**config.mk**
```make
export PLATFORM = asap7
export DESIGN_NAME = mac_job_arbiter
export DESIGN_NICKNAME = d
export VERILOG_FILES = /design/src/rtl/mac_pkg.sv /design/src/rtl/rr_arb2.sv /design/src/rtl/mac_job_arbiter.sv
export SDC_FILE = /design/constraint.sdc
export NUM_CORES = 1
export LEC_CHECK = 0
export BUFFER_PORTS_ARGS = -buffer_cell BUFx2_ASAP7_75t_R
export CAP_MARGIN = 20
export CORE_AREA = 1 1 43.5 43.7
export CORNER = WC
export DETAILED_ROUTE_END_ITERATION = 7
export DIE_AREA = 0 0 44.5 44.7
export GPL_TIMING_DRIVEN = 0
export HOLD_SLACK_MARGIN = 2.0
export PLACE_DENSITY = 0.52
export SYNTH_ARGS = -nofsm -noshare
export SYNTH_HDL_FRONTEND = slang
export SYNTH_HIERARCHICAL = 1
export SYNTH_MINIMUM_KEEP_SIZE = 0
export SYNTH_SLANG_ARGS = --single-unit
```
**constraint.sdc**
```tcl
# times in ps, capacitances in fF
create_clock -name clk -period 483 [get_ports clk]
set_input_delay 0 -clock clk [delete_from_list [all_inputs] [get_ports clk]]
set_output_delay 0 -clock clk [all_outputs]
set_load 1 [all_outputs]
```
**src/rtl/mac_pkg.sv**
```systemverilog
// Shared sizing, FSM state encoding and requester-id type for the MAC job arbiter.
package mac_pkg;

  localparam int MAT_M          = 4;
  localparam int MAT_K          = 4;
  localparam int MAT_N          = 4;
  localparam int DW_IN          = 8;
  localparam int DW_OUT         = DW_IN * 2;
  localparam int TIMEOUT_CYCLES = 1024;

  typedef logic req_id_t;

  typedef enum logic [2:0] {
    IDLE,
    REQ,
    LOAD,
    WAIT_DONE,
    DRAIN,
    READ,
    RESP
  } arb_state_t;

  function automatic logic [1:0] id_to_onehot(input req_id_t id);
    return id ? 2'b10 : 2'b01;
  endfunction

endpackage

```
**src/rtl/rr_arb2.sv**
```systemverilog
// Two-way round-robin arbiter; the pointer flips away from whoever was just served.
module rr_arb2
  import mac_pkg::*;
(
  input  logic       clk,
  input  logic       rstn,
  input  logic [1:0] req,
  input  logic       advance,
  output logic [1:0] grant,
  output req_id_t    grant_id
);

  req_id_t prio;

  always_comb begin
    grant    = 2'b00;
    grant_id = prio;
    case (req)
      2'b01: begin
        grant    = 2'b01;
        grant_id = 1'b0;
      end
      2'b10: begin
        grant    = 2'b10;
        grant_id = 1'b1;
      end
      2'b11: begin
        grant    = id_to_onehot(prio);
        grant_id = prio;
      end
      default: ;
    endcase
  end

  always_ff @(posedge clk or negedge rstn) begin
    if (!rstn) begin
      prio <= 1'b0;
    end else if (advance) begin
      prio <= ~grant_id;
    end
  end

endmodule

```
**src/rtl/mac_job_arbiter.sv**
```systemverilog
// Shares one MAC block between two requesters: accepts a job, loads it, waits for
// completion (with timeout), reads the result back and hands it to the owner.
module mac_job_arbiter
  import mac_pkg::*;
#(
  parameter  int param_M            = MAT_M,
  parameter  int param_K            = MAT_K,
  parameter  int param_N            = MAT_N,
  parameter  int DATA_WIDTH_INITIAL = DW_IN,
  parameter  int DATA_WIDTH_FINAL   = DATA_WIDTH_INITIAL * 2,
  parameter  int TIMEOUT            = TIMEOUT_CYCLES,
  localparam int A_W   = param_M * param_K * DATA_WIDTH_INITIAL,
  localparam int B_W   = param_K * param_N * DATA_WIDTH_INITIAL,
  localparam int C_W   = param_M * param_N * DATA_WIDTH_FINAL,
  localparam int CNT_W = $clog2(TIMEOUT)
) (
  input  logic                clk,
  input  logic                rstn,
  input  logic [1:0]          req_val,
  output logic [1:0]          req_rdy,
  input  logic [1:0][A_W-1:0] req_a,
  input  logic [1:0][B_W-1:0] req_b,
  output logic [1:0]          rsp_val,
  input  logic [1:0]          rsp_rdy,
  output logic [C_W-1:0]      rsp_c,
  output logic                rsp_err,
  output logic                busy,
  output logic                err_sticky,
  output logic                mac_h2b_val,
  input  logic                mac_h2b_rdy,
  output logic [A_W-1:0]      mac_a,
  output logic [B_W-1:0]      mac_b,
  output logic                mac_we,
  output logic                mac_b2h_rdy,
  output logic                mac_c_re,
  input  logic [C_W-1:0]      mac_c,
  input  logic                mac_done,
  input  logic                mac_b2h_val
);

  arb_state_t       state;
  logic [A_W-1:0]   a_lat;
  logic [B_W-1:0]   b_lat;
  logic [C_W-1:0]   result;
  logic             err_flag;
  req_id_t          gnt_id;
  logic [CNT_W-1:0] wait_cnt;
  logic [1:0]       grant;
  req_id_t          win_id;
  logic             accept;

  // block2host_val carries no extra information: C is readable once mac_done has fired.
  logic unused_b2h_val;
  assign unused_b2h_val = mac_b2h_val;

  rr_arb2 u_arb (
    .clk     (clk),
    .rstn    (rstn),
    .req     (req_val),
    .advance (accept),
    .grant   (grant),
    .grant_id(win_id)
  );

  assign req_rdy = (state == IDLE && rstn) ? grant : 2'b00;
  assign accept  = |(req_val & req_rdy);

  assign busy        = (state != IDLE);
  assign mac_h2b_val = (state == REQ) || (state == LOAD);
  assign mac_we      = (state == LOAD);
  assign mac_a       = (state == LOAD) ? a_lat : '0;
  assign mac_b       = (state == LOAD) ? b_lat : '0;
  assign mac_b2h_rdy = (state == READ);
  assign mac_c_re    = (state == READ);
  assign rsp_val     = (state == RESP) ? id_to_onehot(gnt_id) : 2'b00;
  assign rsp_c       = result;
  assign rsp_err     = err_flag;

  always_ff @(posedge clk or negedge rstn) begin
    if (!rstn) begin
      state      <= IDLE;
      a_lat      <= '0;
      b_lat      <= '0;
      result     <= '0;
      err_flag   <= 1'b0;
      err_sticky <= 1'b0;
      gnt_id     <= 1'b0;
      wait_cnt   <= '0;
    end else begin
      case (state)
        IDLE: begin
          if (accept) begin
            a_lat    <= req_a[win_id];
            b_lat    <= req_b[win_id];
            gnt_id   <= win_id;
            err_flag <= 1'b0;
            state    <= REQ;
          end
        end
        REQ: begin
          if (mac_h2b_rdy) state <= LOAD;
        end
        LOAD: begin
          wait_cnt <= '0;
          state    <= WAIT_DONE;
        end
        // A hung MAC still produces a response, flagged as an error with an all-zero C.
        WAIT_DONE: begin
          if (mac_done) begin
            state <= DRAIN;
          end else if (wait_cnt == CNT_W'(TIMEOUT - 1)) begin
            result     <= '0;
            err_flag   <= 1'b1;
            err_sticky <= 1'b1;
            state      <= RESP;
          end else begin
            wait_cnt <= wait_cnt + 1'b1;
          end
        end
        DRAIN: state <= READ;
        READ: begin
          result <= mac_c;
          state  <= RESP;
        end
        RESP: begin
          if (rsp_rdy[gnt_id]) state <= IDLE;
        end
        default: state <= IDLE;
      endcase
    end
  end

endmodule

```
**asap7_excerpts/config.mk**
```make
# Some lines of asap7/config.mk
# A value set with ?= is a default, which the design's own settings replace.
export DONT_USE_CELLS          = *x1p*_ASAP7* *xp*_ASAP7*
export DONT_USE_CELLS          += SDF* ICG*
export IO_PLACER_H             ?= M4
export IO_PLACER_V             ?= M5
export MIN_ROUTING_LAYER       ?= M2
export MIN_CLK_ROUTING_LAYER   ?= M4
export MAX_ROUTING_LAYER       ?= M7
```
**asap7_excerpts/tech.lef**
```lef
# Some lines of asap7/lef/asap7_tech_1x_201209.lef
LAYER M1
  TYPE ROUTING ;
  DIRECTION VERTICAL ;
  PITCH 0.036 ;
  WIDTH 0.018 ;
END M1
LAYER M2
  TYPE ROUTING ;
  DIRECTION HORIZONTAL ;
  WIDTH 0.018 ;
  PITCH 0.045 0.036 ;
END M2
LAYER M3
  TYPE ROUTING ;
  DIRECTION VERTICAL ;
  PITCH 0.036 ;
  WIDTH 0.018 ;
END M3
LAYER M4
  TYPE ROUTING ;
  DIRECTION HORIZONTAL ;
  PITCH 0.048 ;
  WIDTH 0.024 ;
END M4
LAYER M5
  TYPE ROUTING ;
  DIRECTION VERTICAL ;
  PITCH 0.048 ;
  WIDTH 0.024 ;
END M5
LAYER M6
  TYPE ROUTING ;
  DIRECTION HORIZONTAL ;
  PITCH 0.064 ;
  WIDTH 0.032 ;
END M6
LAYER M7
  TYPE ROUTING ;
  DIRECTION VERTICAL ;
  PITCH 0.064 ;
  WIDTH 0.032 ;
  TYPE ROUTING ;
  DIRECTION VERTICAL ;
END M7
# Some lines of asap7/lef/asap7sc7p5t_28_R_1x_220121a.lef
SITE asap7sc7p5t
  CLASS CORE ;
  SIZE 0.054 BY 0.270 ;
END asap7sc7p5t
```
**asap7_excerpts/setRC.tcl**
```tcl
# Some lines of asap7/setRC.tcl
# kohm/um and fF/um, for estimates until the routed wires are extracted.
set_layer_rc -layer M2 -resistance 4.62311E-02 -capacitance 1.84542E-01
set_layer_rc -layer M3 -resistance 3.63251E-02 -capacitance 1.53955E-01
set_layer_rc -layer M4 -resistance 2.03083E-02 -capacitance 1.89434E-01
set_layer_rc -layer M5 -resistance 1.93005E-02 -capacitance 1.71593E-01
set_layer_rc -layer M6 -resistance 1.18619E-02 -capacitance 1.76146E-01
set_layer_rc -layer M7 -resistance 1.25311E-02 -capacitance 1.47030E-01
set_wire_rc -signal -resistance 3.23151E-02 -capacitance 1.73323E-01
set_wire_rc -clock -resistance 5.13971E-02 -capacitance 1.44549E-01
```
**asap7_excerpts/cells.lib**
```liberty
/* Excerpt of the cell library that the flow read, with its values unchanged. Cells: for some kinds
   of gate, the type with the most instances after synthesis of the first run. It also covers part
   of the worst setup path after synthesis of the first run. Delay tables are given for some arcs of
   that path. Units and nominal conditions, the same in each file, are given once. Everything else
   is left out. */
/* asap7/lib/NLDM/asap7sc7p5t_AO_RVT_SS_nldm_211120.lib.gz */
library (asap7sc7p5t_AO_RVT_SS_nldm_211120) {
  delay_model : table_lookup;
  capacitive_load_unit (1,ff);
  leakage_power_unit : "1pW";
  time_unit : "1ps";
  voltage_unit : "1V";
  nom_temperature : 100;
  nom_voltage : 0.63;
  operating_conditions (PVT_0P63V_100C) {
    process : 1;
    temperature : 100;
    voltage : 0.63;
  }
  cell (AOI21x1_ASAP7_75t_R) {
    area : 0.11664;
    leakage_power () {
      value : 1808.77;
    }
    pin (Y) {
      direction : output;
      function : "(!A1 * !B) + (!A2 * !B)";
      max_capacitance : 23.04;
    }
    pin (A1) {
      direction : input;
      capacitance : 1.02945;
    }
    pin (A2) {
      direction : input;
      capacitance : 0.885352;
    }
    pin (B) {
      direction : input;
      capacitance : 1.06635;
    }
  }
}
/* asap7/lib/NLDM/asap7sc7p5t_INVBUF_RVT_SS_nldm_220122.lib.gz */
library (asap7sc7p5t_INVBUF_RVT_SS_nldm_211120) {
  lu_table_template (delay_template_7x7_x1) {
    variable_1 : input_net_transition;
    variable_2 : total_output_net_capacitance;
  }
  cell (BUFx2_ASAP7_75t_R) {
    area : 0.0729;
    pin (Y) {
      direction : output;
      function : "A";
      max_capacitance : 92.16;
      timing () {
        related_pin : "A";
        timing_sense : positive_unate;
        timing_type : combinational;
        cell_fall (delay_template_7x7_x1) {
          index_1 ("5, 10, 20, 40, 80, 160, 320");
          index_2 ("1.44, 2.88, 5.76, 11.52, 23.04, 46.08, 92.16");
          values ( \
            "27.6902, 32.3373, 40.2369, 54.6986, 82.7959, 138.678, 250.223", \
            "29.3422, 33.9744, 41.8852, 56.3616, 84.4575, 140.361, 251.908", \
            "32.9584, 37.607, 45.5072, 60.0092, 88.1342, 144.035, 255.588", \
            "39.9892, 44.6455, 52.5143, 66.8659, 94.9252, 150.788, 262.339", \
            "51.0861, 56.051, 64.2226, 78.8034, 106.827, 162.144, 273.686", \
            "65.5947, 71.0918, 79.6918, 94.6481, 122.853, 178.479, 288.892", \
            "84.2326, 90.3932, 99.7744, 115.247, 143.56, 199.475, 310.949" \
          );
        }
      }
    }
    pin (A) {
      direction : input;
      capacitance : 0.5065;
    }
  }
  cell (INVx1_ASAP7_75t_R) {
    area : 0.04374;
    leakage_power () {
      value : 707.158;
    }
    pin (Y) {
      direction : output;
      function : "!A";
      max_capacitance : 46.08;
      timing () {
        related_pin : "A";
        timing_sense : negative_unate;
        timing_type : combinational;
        cell_fall (delay_template_7x7_x1) {
          index_1 ("5, 10, 20, 40, 80, 160, 320");
          index_2 ("0.72, 1.44, 2.88, 5.76, 11.52, 23.04, 46.08");
          values ( \
            "8.10077, 11.6397, 18.61, 32.5206, 60.4052, 116.053, 227.272", \
            "10.0385, 13.475, 20.5114, 34.4091, 62.2385, 117.783, 229.035", \
            "13.3213, 17.2632, 24.2587, 38.2193, 66.037, 121.527, 232.688", \
            "17.9629, 23.5335, 31.9242, 45.8725, 73.6283, 129.002, 240.03", \
            "24.2246, 32.2549, 44.0278, 61.344, 89.3587, 144.255, 254.776", \
            "32.7812, 43.8698, 60.0924, 84.6722, 119.795, 176.055, 286.655", \
            "43.8774, 59.4999, 82.2933, 116.631, 166.354, 236.966, 349.355" \
          );
        }
      }
    }
    pin (A) {
      direction : input;
      capacitance : 0.578766;
    }
  }
}
/* asap7/lib/NLDM/asap7sc7p5t_OA_RVT_SS_nldm_211120.lib.gz */
library (asap7sc7p5t_OA_RVT_SS_nldm_211120) {
  cell (OA21x2_ASAP7_75t_R) {
    area : 0.10206;
    leakage_power () {
      value : 2495.68;
    }
    pin (Y) {
      direction : output;
      function : "(A1 * B) + (A2 * B)";
      max_capacitance : 92.16;
    }
    pin (A1) {
      direction : input;
      capacitance : 0.513005;
    }
    pin (A2) {
      direction : input;
      capacitance : 0.542924;
    }
    pin (B) {
      direction : input;
      capacitance : 0.531608;
    }
  }
}
/* asap7/lib/NLDM/asap7sc7p5t_SEQ_RVT_SS_nldm_220123.lib */
library (asap7sc7p5t_SEQ_RVT_SS_nldm_220123) {
  cell (DFFASRHQNx1_ASAP7_75t_R) {
    area : 0.37908;
    leakage_power () {
      value : 4004.39;
    }
    pin (QN) {
      direction : output;
      function : "IQN";
      max_capacitance : 46.08;
    }
    pin (CLK) {
      direction : input;
      capacitance : 0.433982;
    }
    pin (D) {
      direction : input;
      capacitance : 0.527811;
    }
    pin (RESETN) {
      direction : input;
      capacitance : 0.704025;
    }
    pin (SETN) {
      direction : input;
      capacitance : 1.02641;
    }
    ff (IQN,IQNN) {
      clear : "!SETN";
      clocked_on : "CLK";
      next_state : "!D";
      preset : "!RESETN";
    }
  }
}
/* asap7/lib/NLDM/asap7sc7p5t_SIMPLE_RVT_SS_nldm_211120.lib.gz */
library (asap7sc7p5t_SIMPLE_RVT_SS_nldm_211120) {
  lu_table_template (delay_template_7x7_x1) {
    variable_1 : input_net_transition;
    variable_2 : total_output_net_capacitance;
  }
  cell (AND2x2_ASAP7_75t_R) {
    area : 0.08748;
    pin (Y) {
      direction : output;
      function : "(A * B)";
      max_capacitance : 92.16;
      timing () {
        related_pin : "B";
        timing_sense : positive_unate;
        timing_type : combinational;
        cell_fall (delay_template_7x7_x1) {
          index_1 ("5, 10, 20, 40, 80, 160, 320");
          index_2 ("1.44, 2.88, 5.76, 11.52, 23.04, 46.08, 92.16");
          values ( \
            "28.4799, 33.1928, 41.1152, 55.6228, 83.7529, 139.663, 251.243", \
            "30.1334, 34.8366, 42.7967, 57.3146, 85.4659, 141.352, 252.937", \
            "33.7086, 38.4094, 46.3877, 60.9097, 89.1309, 145.002, 256.54", \
            "40.9098, 45.5245, 53.4123, 67.8477, 96.0312, 151.862, 263.44", \
            "52.0512, 57.0897, 65.2995, 79.9126, 107.983, 163.351, 274.894", \
            "67.3305, 72.7524, 81.4372, 96.4364, 124.595, 180.207, 290.629", \
            "87.5312, 93.6967, 103.125, 118.586, 147.11, 203.057, 314.595" \
          );
        }
      }
    }
    pin (A) {
      direction : input;
      capacitance : 0.447496;
    }
    pin (B) {
      direction : input;
      capacitance : 0.490388;
    }
  }
}
```
# Cells and area after synthesis of the first run, for the excerpt's cell types
# synth_cell_usage
cell	n	area_um2
DFFASRHQNx1	529	200.533
INVx1	529	23.138
OA21x2	268	27.352
AOI21x1	259	30.210
BUFx2	180	13.122
AND2x2	5	0.437
other types (27)	1140	118.069
total	2910	412.862

# Cell delays on the worst setup path before layout of the first run
# OpenSTA, ideal clock, no wires.
# synth_launch
path_type	register to register
launch_clk_at_ps	0.0
# synth_path_arcs
cell	pins	edge_in_out	input_slew_ps	output_load_fF	arc_delay_ps
DFFASRHQNx1	CLK->QN	rise->rise	0.0	1.46	81.9
INVx1	A->Y	rise->fall	41.9	1.58	24.8
OA21x2	A1->Y	fall->fall	25.9	0.90	39.3
AO22x1	B2->Y	fall->fall	15.2	0.49	37.5
AND2x2	B->Y	fall->fall	15.6	2.42	35.3
NAND2x2	B->Y	fall->rise	20.2	4.15	26.8
INVx2	A->Y	rise->fall	44.1	3.04	24.2
BUFx2	A->Y	fall->fall	25.2	3.89	42.2
BUFx2	A->Y	fall->fall	26.7	4.90	45.5
OA211x2	B->Y	fall->fall	31.5	1.06	60.0
AOI21x1	B->Y	fall->rise	22.6	0.53	18.8
# synth_capture
arrival_time_ps	436.2
t_required_ps	445.2
slack_ps	8.9

==> flow_metrics.env, run 1 <==
export IMPL_status="complete, but fails checks"
export IMPL_violations="negative hold slack, negative setup slack"
export IMPL_grt_pass1_vias=38116
export IMPL_dp_hpwl_um=15000
export IMPL_nNetsFinal=7962
export IMPL_critical_path_class="primary input to flop"
export IMPL_synth_area_sq_um=413
export IMPL_finClkSkew_ps=13.0
export IMPL_grt_max_degree=109
export IMPL_slew_viol_final=0
export IMPL_hold_class="primary input to flop"
export IMPL_track_usage_pct=11.0
export IMPL_startpoint_type="primary input"
export IMPL_hold_start="req_a[94]"
export IMPL_wl_per_cell_um=2.77
export IMPL_initial_utilization_pct=22.9
export IMPL_syn2layout_area_growth_pct=84.5
export IMPL_synthDistinctLibCells=33
export IMPL_place_gp_congestion=0.601
export IMPL_h_tree_depth=2
export IMPL_vdd_drop_max_v=0.00409
export IMPL_tns_ps=-16586
export IMPL_fin_crit_sh_pct=113
export IMPL_syn_avg_cell_area_sq_um=0.142
export IMPL_clock_latency_ps=142
export IMPL_synth_area_leaders="DFFASRHQNx1 49%, OAI21x1 7.5%, AOI21x1 7.3%, OA211x2 7.3%, OA21x2 6.6%"
export IMPL_cts_buffer_depth=3
export IMPL_hold_slack_ps=-79.1
export IMPL_synth_flop_cell="DFFASRHQNx1"
export IMPL_cts_tree="done"
export IMPL_dieWidth_um=44.5
export IMPL_fmax_mhz=1830
export IMPL_path_clk_slew_ps=21
export IMPL_r2r_start="u_arb/prio"
export IMPL_setup_worst_path_start="rstn"
export IMPL_drtPass1Iterations=4
export IMPL_vias_per_cell=6.47
export IMPL_yosysTopAreaCell="DFFASRHQNx1"
export IMPL_n_antenna_cell=0
export IMPL_route_detailed_drc=0
export IMPL_fin_crit_ps=548
export IMPL_cp_data_required_time_ps=584
export IMPL_report_power_total_uw=6250
export IMPL_final_common_cell="BUFx2"
export IMPL_io_pins=1300
export IMPL_critPathMaxFanout=27
export IMPL_setup_viol=723
export IMPL_critPathArrivalTime_ps=648
export IMPL_drive_gt1_share_pct=63.6
export IMPL_final_area_sq_um=762
export IMPL_core_area_sq_um=1800
export IMPL_worst_pin_slew_ps=197
export IMPL_post_route_util_pct=42.3
export IMPL_final_cell_mix="3607 x BUFx2, 529 x DFFASRHQNx1, 529 x TIEHIx1"
export IMPL_setup_ws_ps=-64.6
export IMPL_vias=49231
export IMPL_die_h_um=44.7
export IMPL_drv_cap=0
export IMPL_io_buffers=1298
export IMPL_slew_headroom_pct=38.5
export IMPL_rows=157
export IMPL_cts_root_buffer="BUFx8"
export IMPL_grt_ovfl_total=0
export IMPL_cts_num_sinks=529
export IMPL_antenna_left=0
export IMPL_ys_seq_area_share_pct=48.6
export IMPL_syn_inst=2910
export IMPL_routed_wl_um=21000
export IMPL_placed_cell_area_sq_um=546
export IMPL_ys_ff_latch=529
export IMPL_ys_warn_count=33
export IMPL_cp_end_kind="flop"
export IMPL_leakage_uw=9.35
export IMPL_rsz0062_at_grt="yes"
export IMPL_synth_top_area_share_pct=48.6
export IMPL_async_flop_share_pct=100
export IMPL_drtIter0Drc=756
export IMPL_numCtsBuffers=36
export IMPL_cellPowerDensity_nw_per_um2=8200
export IMPL_hold_viol=295
export IMPL_grt_pass1_wl_um=26200
export IMPL_die_area_sq_um=1990
[kinds of logic after synthesis]
| group | Yosys count | share of synthesized area [%] |
|---|---|---|
| other | 2 | 0.0212 |
| AOI/OAI and AO/OA | 1067 | 29.2 |
| buffers and inverters | 765 | 10.5 |
| and+or+nand+nor | 546 | 11.7 |
| DFF | 529 | 48.6 |
| adders and majority gates | 1 | 0.0318 |
[layout make-up]
| type | count | area, sq um |
|---|---|---|
| buffer | 232 | 33.0 |
| clock buffer | 54 | 13.3 |
| clock inverter | 12 | 1.40 |
| fill | 8465 | 1040 |
| inverter | 531 | 23.5 |
| multi-input combinational | 1615 | 171 |
| sequential | 529 | 201 |
| tap | 393 | 11.5 |
| tie | 529 | 23.1 |
| timing repair buffer | 3711 | 285 |
[timing repair]
item / in CTS / in global routing
setup buffers: 24 / 20
pin swaps: 4 / 22
hold buffers: 1050 / 1268
gates cloned: 11 / 34
endpoints found under the setup margin: 785 / 785
endpoints found under the hold margin: 703 / 528
[synthesized netlist by cell type (all sizes together) (6+ instances only)]
master,count
NAND2,258
BUF,234
AOI21,259
OAI21,267
AND3,6
OA21,268
INV,531
DFFASRHQN,529
OA211,259
AO21,7
NOR2,256
OR3,7
AO22,6
[final timing paths]
path	slack [ps]	to	cells after the start
setup / recovery	-65	a_lat[43]	16
hold reg to reg	86	a_lat[74]	1
setup reg to reg	-49	a_lat[43]	12
min in group asynchronous	29	rsp_c[145]	6
max in group asynchronous	48	a_lat[62]	9
hold / removal	-79	a_lat[94]	4
[metrics by stage]
stage | setup WS (ps) | std cells
after CTS | -53.0 | 6285
after global placement | -2071 | 5128
after floorplan | 8.95 | 3437
after detailed placement | -336 | 5137
after global routing | -69.9 | 7606
final | -64.6 | 7606
[per-layer routing]
layer	vias up	share of wire, %	track usage (%)	wire length, um
M7	-	0	0	0
M6	0	0	0	0
M5	6	5.9	4.38	1250
M4	852	14	6.11	2920
M3	4300	48	21.7	10200
M2	26691	32	22.2	6710
M1	17382	-	-	-
[state kept, by name, indices dropped and copies added, names as in the netlist]
| register | count |
|---|---|
| b_lat | 128 |
| wait_cnt | 10 |
| u_arb/prio | 1 |
| rsp_c | 256 |
| state | 3 |
| rsp_err | 1 |
| err_sticky | 1 |
| gnt_id | 1 |
| a_lat | 128 |
[power breakdown]
group	total, uW	internal [uW]	switching (uW)
sequential	2230	1800	428
clock	873	460	412
combinational	3150	1670	1480
total	6250	3920	2320
[worst max-delay path, stage by stage]
cell and delay (ps):
BUFx2 26, BUFx8 36, BUFx2 30, BUFx2 45, BUFx24 51, BUFx24 42, BUFx24 63, AND2x4 42
NAND2x2 29, INVx5 26, BUFx12f 36, BUFx6f 28, BUFx12f 29, BUFx12f 28, OA211x2 63, AOI21x1 22
No activity file was read; power rests on OpenSTA's default activity.
==> run 2, diff against run 1 <==
CELL_PAD_IN_SITES_DETAIL_PLACEMENT = 1   (was not set)
CELL_PAD_IN_SITES_GLOBAL_PLACEMENT = 1   (was not set)
CORE_AREA = 1 1 43.4 43.6   (was 1 1 43.5 43.7)
DIE_AREA = 0 0 44.4 44.6   (was 0 0 44.5 44.7)
PLACE_DENSITY = 0.62   (was 0.52)
==> run 2 against run 1 <==
Effect of this change:
- the flow still finishes with violations (negative hold slack, negative setup slack)
- critical path depth is 4 lower
- flip-flop and latch count stayed put
- power is 4.4% higher
- design area is 2.2% higher
- hold slack worse by 2.8 ps
- clock power is 6.3% higher
- maximum frequency is 0.66% higher
- utilization is 1.0 points higher
- first-iteration DRC count is 5.2% higher
- largest cell class unchanged
- largest power group unchanged
==> flow_metrics.env, run 2 (synthesis results as in run 1) <==
export IMPL_fin_crit_ps=544
export IMPL_dp_cells=5137
export IMPL_grt_ovfl_total=0
export IMPL_startpoint_type="flop"
export IMPL_path_clk_slew_ps=23
export IMPL_largest_register_ff_count=256
export IMPL_holdPathEnd="a_lat[4]"
export IMPL_r2r_slack_ps=-61
export IMPL_preCtsSetupSlack_ps=-266
export IMPL_rsz0062_at_grt="yes"
export IMPL_syn2layout_area_growth_pct=88.6
export IMPL_hold_class="primary input to flop"
export IMPL_setup_ws_ps=-61.0
export IMPL_grt_max_degree=66
export IMPL_drv_cap=0
export IMPL_final_common_cell="BUFx2"
export IMPL_cellPowerDensity_nw_per_um2=8390
export IMPL_clock_latency_ps=143
export IMPL_core_area_sq_um=1790
export IMPL_route_detailed_drc=0
export IMPL_cts_root_buffer="BUFx8"
export IMPL_initial_utilization_pct=23.0
export IMPL_worst_path_most_repeated_cell="BUFx12f"
export IMPL_drive_gt1_share_pct=64.1
export IMPL_drtPass1Iterations=5
export IMPL_die_area_sq_um=1980
export IMPL_io_buffers=1298
export IMPL_layoutNonFillerInstCount=7658
export IMPL_crit_chain="INVx2 -> OA21x2 -> AO22x1 -> AND2x2 -> NAND2x2 -> INVx6 -> BUFx6f -> BUFx12f -> BUFx12f -> BUFx12f -> OA211x2 -> AOI21x1"
export IMPL_die_h_um=44.6
export IMPL_grt_pass1_vias=39512
export IMPL_reg2regPathDepth=12
export IMPL_report_power_total_uw=6530
export IMPL_regArea_sq_um=201
export IMPL_track_usage_pct=11.5
export IMPL_hold_start="req_a[4]"
export IMPL_timing_rr_end="a_lat[69]"
export IMPL_numCtsBuffers=37
export IMPL_hold_depth=4
export IMPL_fin_crit_sh_pct=113
export IMPL_r2r_start="u_arb/prio"
export IMPL_leakage_uw=9.97
export IMPL_dieWidth_um=44.4
export IMPL_antenna_left=0
export IMPL_final_cell_mix="3600 x BUFx2, 529 x DFFASRHQNx1, 529 x TIEHIx1"
export IMPL_vias=50939
export IMPL_critPathArrivalTime_ps=654
export IMPL_n_antenna_cell=0
export IMPL_multi_input_area_sq_um=172
export IMPL_num_fill_cells=12186
export IMPL_slew_viol_final=0
export IMPL_drtIter0Drc=795
export IMPL_slowest_stage="DFFASRHQNx1"
export IMPL_nNetsFinal=8015
export IMPL_cts_tree="done"
export IMPL_fmax_mhz=1840
export IMPL_critical_path_class="flop to flop"
export IMPL_post_route_util_pct=43.4
export IMPL_setup_viol=763
export IMPL_finClkSkew_ps=14.7
export IMPL_h_tree_depth=2
export IMPL_violations="negative hold slack, negative setup slack"
export IMPL_routed_wl_um=24700
export IMPL_place_gp_congestion=0.600
export IMPL_critPathMaxFanout=8
export IMPL_cts_num_sinks=529
export IMPL_cp_end_kind="flop"
export IMPL_slew_headroom_pct=27.6
export IMPL_worst_pin_slew_ps=232
export IMPL_vdd_drop_max_v=0.00468
export IMPL_io_pins=1300
export IMPL_hold_viol=328
export IMPL_cp_data_required_time_ps=593
export IMPL_vias_per_cell=6.65
export IMPL_status="complete, but fails checks"
export IMPL_wl_per_cell_um=3.23
export IMPL_critPathMaxStageDelay_ps=99
export IMPL_cts_buffer_depth=3
export IMPL_grt_pass1_wl_um=27100
export IMPL_rows=157
export IMPL_hold_slack_ps=-81.9
export IMPL_dp_hpwl_um=15500
## run 2: worst max path at each step
stage | depth (start not counted) | from | endpoint | slack (ps)
after global placement | 8 | rstn | b_lat[7] | -2038
after detailed placement | 11 | rstn | b_lat[7] | -266
after floorplan | 10 | u_arb/prio | a_lat[69] | 9
after CTS | 8 | state[0] | rsp_c[108] | -55
final | 12 | u_arb/prio | a_lat[69] | -61
after global routing | 10 | u_arb/prio | b_lat[7] | -76
## run 2: repair_timing
item,4_1_cts,5_1_grt
cloned,10,55
setup buffers,14,57
hold buffers,1046,1277
pin swaps,2,24
endpoints found under the setup margin,781,787
endpoints found under the hold margin,827,763
gates resized for setup,334,486
## run 2: layout make-up
cell class | instances | area share, %
Tap cell | 393 | 1.47
Timing Repair Buffer | 3764 | 38.0
Multi-Input combinational cell | 1614 | 22.0
Clock buffer | 59 | 1.91
Buffer | 232 | 4.65
Clock inverter | 7 | 0.208
Sequential cell | 529 | 25.8
Inverter | 531 | 3.02
Tie cell | 529 | 2.97
## run 2: report_power, final
group / total [uW] / switching [uW] / internal [uW]
clock network: 928 / 416 / 512
logic: 3340 / 1600 / 1740
registers: 2260 / 459 / 1800
total: 6530 / 2470 / 4050
## run 2: per-layer routing
metal | track usage (%) | wire length [um]
M5 | 5.29 | 1790
M6 | 0.0436 | 2
M3 | 22.6 | 12200
M2 | 22.5 | 7240
M4 | 6.31 | 3470
M7 | 0 | 0
## run 2: critical path: cells and delay by family (launching register included)
family,cells,cell delay (ps)
buf+inv,6,181
compound gates,4,154
flops,1,99
simple gates,2,69
## run 2: stage by stage
step	TNS (ps)	area, sq um
CTS	-29649	652
floorplan	0	436
finish	-21614	778
global route	-35993	778
global placement	-1247580	542
detailed placement	-77092	546
==> run 3, diff against run 2 <==
CORE_AREA = 1 1 43.5 43.7   (was 1 1 43.4 43.6)
DIE_AREA = 0 0 44.5 44.7   (was 0 0 44.4 44.6)
PLACE_DENSITY = 0.6   (was 0.62)
clock period = 634 ps   (was 483 ps; I/O delays follow)
==> run 3 against run 2 <==
Effect of this change:
- the flow finishes with violations (negative hold slack, max-slew violations, negative setup slack)
- highest routed layer is now M7
- first-iteration DRC count down 13%
- sequential share of layout area rose by 1.7 points
- combinational power down 25%
- hold slack improved by 0.55 ps
- wire length down 11%
- global-route usage down 0.12 points
- setup slack better by 45 ps
- flip-flop and latch count unchanged
- clock power decreased by 27%
- design area shrank 6.4%
- largest power group unchanged
- critical path depth up 3
==> flow_metrics.env, run 3 (synthesis results as in run 1) <==
export IMPL_slowest_stage="BUFx24"
export IMPL_vdd_drop_max_v=0.00303
export IMPL_critPathMaxFanout=58
export IMPL_r2r_start="u_arb/prio"
export IMPL_hold_class="primary input to flop"
export IMPL_nNetsFinal=7853
export IMPL_startpoint_type="primary input"
export IMPL_rows=157
export IMPL_final_cell_mix="3744 x BUFx2, 529 x DFFASRHQNx1, 529 x TIEHIx1"
export IMPL_routed_wl_um=22100
export IMPL_hold_viol=280
export IMPL_crit_chain="BUFx2 -> BUFx2 -> BUFx8 -> BUFx24 -> BUFx2 -> BUFx24 -> AND2x4 -> NAND2x2 -> INVx3 -> BUFx3 -> BUFx2 -> OA211x2 -> BUFx2 -> AOI21x1 -> BUFx2"
export IMPL_grt_pass1_vias=39078
export IMPL_worst_pin_slew_ps=365
export IMPL_clock_latency_ps=140
export IMPL_leakage_uw=8.26
export IMPL_die_area_sq_um=1990
export IMPL_cp_end_kind="flop"
export IMPL_report_power_total_uw=4870
export IMPL_grt_ovfl_total=0
export IMPL_grt_max_degree=67
export IMPL_grt_pass1_wl_um=27000
export IMPL_setup_viol=10
export IMPL_final_common_cell="BUFx2"
export IMPL_syn2layout_area_growth_pct=76.6
export IMPL_setup_ws_ps=-15.8
export IMPL_regArea_sq_um=201
export IMPL_drv_cap=0
export IMPL_cts_tree="done"
export IMPL_hold_start="req_a[242]"
export IMPL_placed_cell_area_sq_um=546
export IMPL_fmax_mhz=1540
export IMPL_place_gp_congestion=0.604
export IMPL_core_area_sq_um=1800
export IMPL_dp_cells=5137
export IMPL_num_fill_cells=12238
export IMPL_hold_depth=4
export IMPL_track_usage_pct=11.4
export IMPL_critPathMaxStageDelay_ps=71
export IMPL_drtIter0Drc=692
export IMPL_n_antenna_cell=0
export IMPL_violations="negative hold slack, max-slew violations, negative setup slack"
export IMPL_h_tree_depth=2
export IMPL_io_buffers=1298
export IMPL_numCtsBuffers=37
export IMPL_drive_gt1_share_pct=62.6
export IMPL_cts_root_buffer="BUFx8"
export IMPL_final_area_sq_um=729
export IMPL_cellPowerDensity_nw_per_um2=6670
export IMPL_slew_headroom_pct=-14.1
export IMPL_antenna_left=0
export IMPL_cts_buffer_depth=3
export IMPL_r2r_slack_ps=15
export IMPL_finClkSkew_ps=13.6
export IMPL_cts_num_sinks=529
export IMPL_fin_crit_sh_pct=102
export IMPL_preCtsSetupSlack_ps=-175
export IMPL_cp_data_required_time_ps=734
export IMPL_reg2regPathDepth=12
export IMPL_vias=48464
export IMPL_timing_rr_end="b_lat[98]"
export IMPL_slew_viol_final=47
export IMPL_layoutNonFillerInstCount=7495
export IMPL_largest_register_ff_count=256
export IMPL_status="complete, but fails checks"
export IMPL_hold_slack_ps=-81.4
export IMPL_multi_input_area_sq_um=169
export IMPL_critical_path_class="primary input to flop"
export IMPL_path_clk_slew_ps=23
export IMPL_dp_hpwl_um=15400
export IMPL_holdPathEnd="a_lat[114]"
export IMPL_initial_utilization_pct=22.9
export IMPL_route_detailed_drc=0
export IMPL_critPathArrivalTime_ps=750
export IMPL_die_h_um=44.7
export IMPL_io_pins=1300
export IMPL_vias_per_cell=6.47
export IMPL_wl_per_cell_um=2.96
export IMPL_worst_path_most_repeated_cell="BUFx2"
export IMPL_fin_crit_ps=650
export IMPL_dieWidth_um=44.5
export IMPL_drtPass1Iterations=5
[run 3: changes by cell type in the layout (fill, tap and decap cells not counted), sizes merged]
cell     previous run  this run
INV               535       539
CKINVDC             3         2
BUF              4055      3889
[run 3: layout make-up]
class,count,share of cell area [%]
timing repair buffer,3601,36.4
sequential,529,27.5
multi-input combinational,1614,23.2
inverter,531,3.20
tie,529,3.17
buffer,233,2.83
clock buffer,55,1.92
tap,393,1.57
clock inverter,10,0.198
[run 3: routing by layer]
layer	routed length [um]	part of all wire (%)	global-route usage [%]	vias up
M7	1	0.0045	0	-
M6	0	0	0	2
M5	1380	6.2	4.74	10
M4	3000	14	6.31	818
M3	10700	48	22.1	3856
M2	7070	32	23.0	26618
M1	-	-	-	17160
[run 3: critical path, delay by kind of cell]
kind	cells	cell delay, ps
AND/OR/NAND/NOR	2	106
buffers and inverters	11	477
AO/OA/AOI/OAI	2	79
[run 3: power by group]
part / internal, uW / switching [uW]
clock network: 367 / 309
logic: 1310 / 1180
registers: 1370 / 325
total: 3050 / 1810
[run 3: metrics by stage]
step | util [%] | TNS (ps) | hold WS, ps
floorplan | - | 0 | -28.2
global placement | 30.1 | -1132640 | 40.5
detailed placement | 30.3 | -33373 | 10.9
CTS | 35.5 | -5.40 | -152
global route | 40.5 | -37.0 | -96.8
finish | 40.5 | -118 | -81.4
[run 3: worst max path at each step]
stage / startpoint / end / slack, ps / cells after the start
after floorplan: u_arb/prio / a_lat[69] / 160 / 10
after global placement: rstn / b_lat[2] / -1926 / 8
after detailed placement: rstn / b_lat[2] / -175 / 12
after CTS: state[2] / mac_a[31] / -3 / 8
after global routing: u_arb/prio / a_lat[12] / -10 / 10
final: rstn / b_lat[98] / -16 / 15
[run 3: what timing repair did]
action	4_1_cts	5_1_grt
endpoints found under the setup margin	361	369
hold buffers	1042	1251
gates cloned	0	1
gates resized for setup	33	12
pin swaps	0	1
endpoints found under the hold margin	867	700
setup buffers	0	2
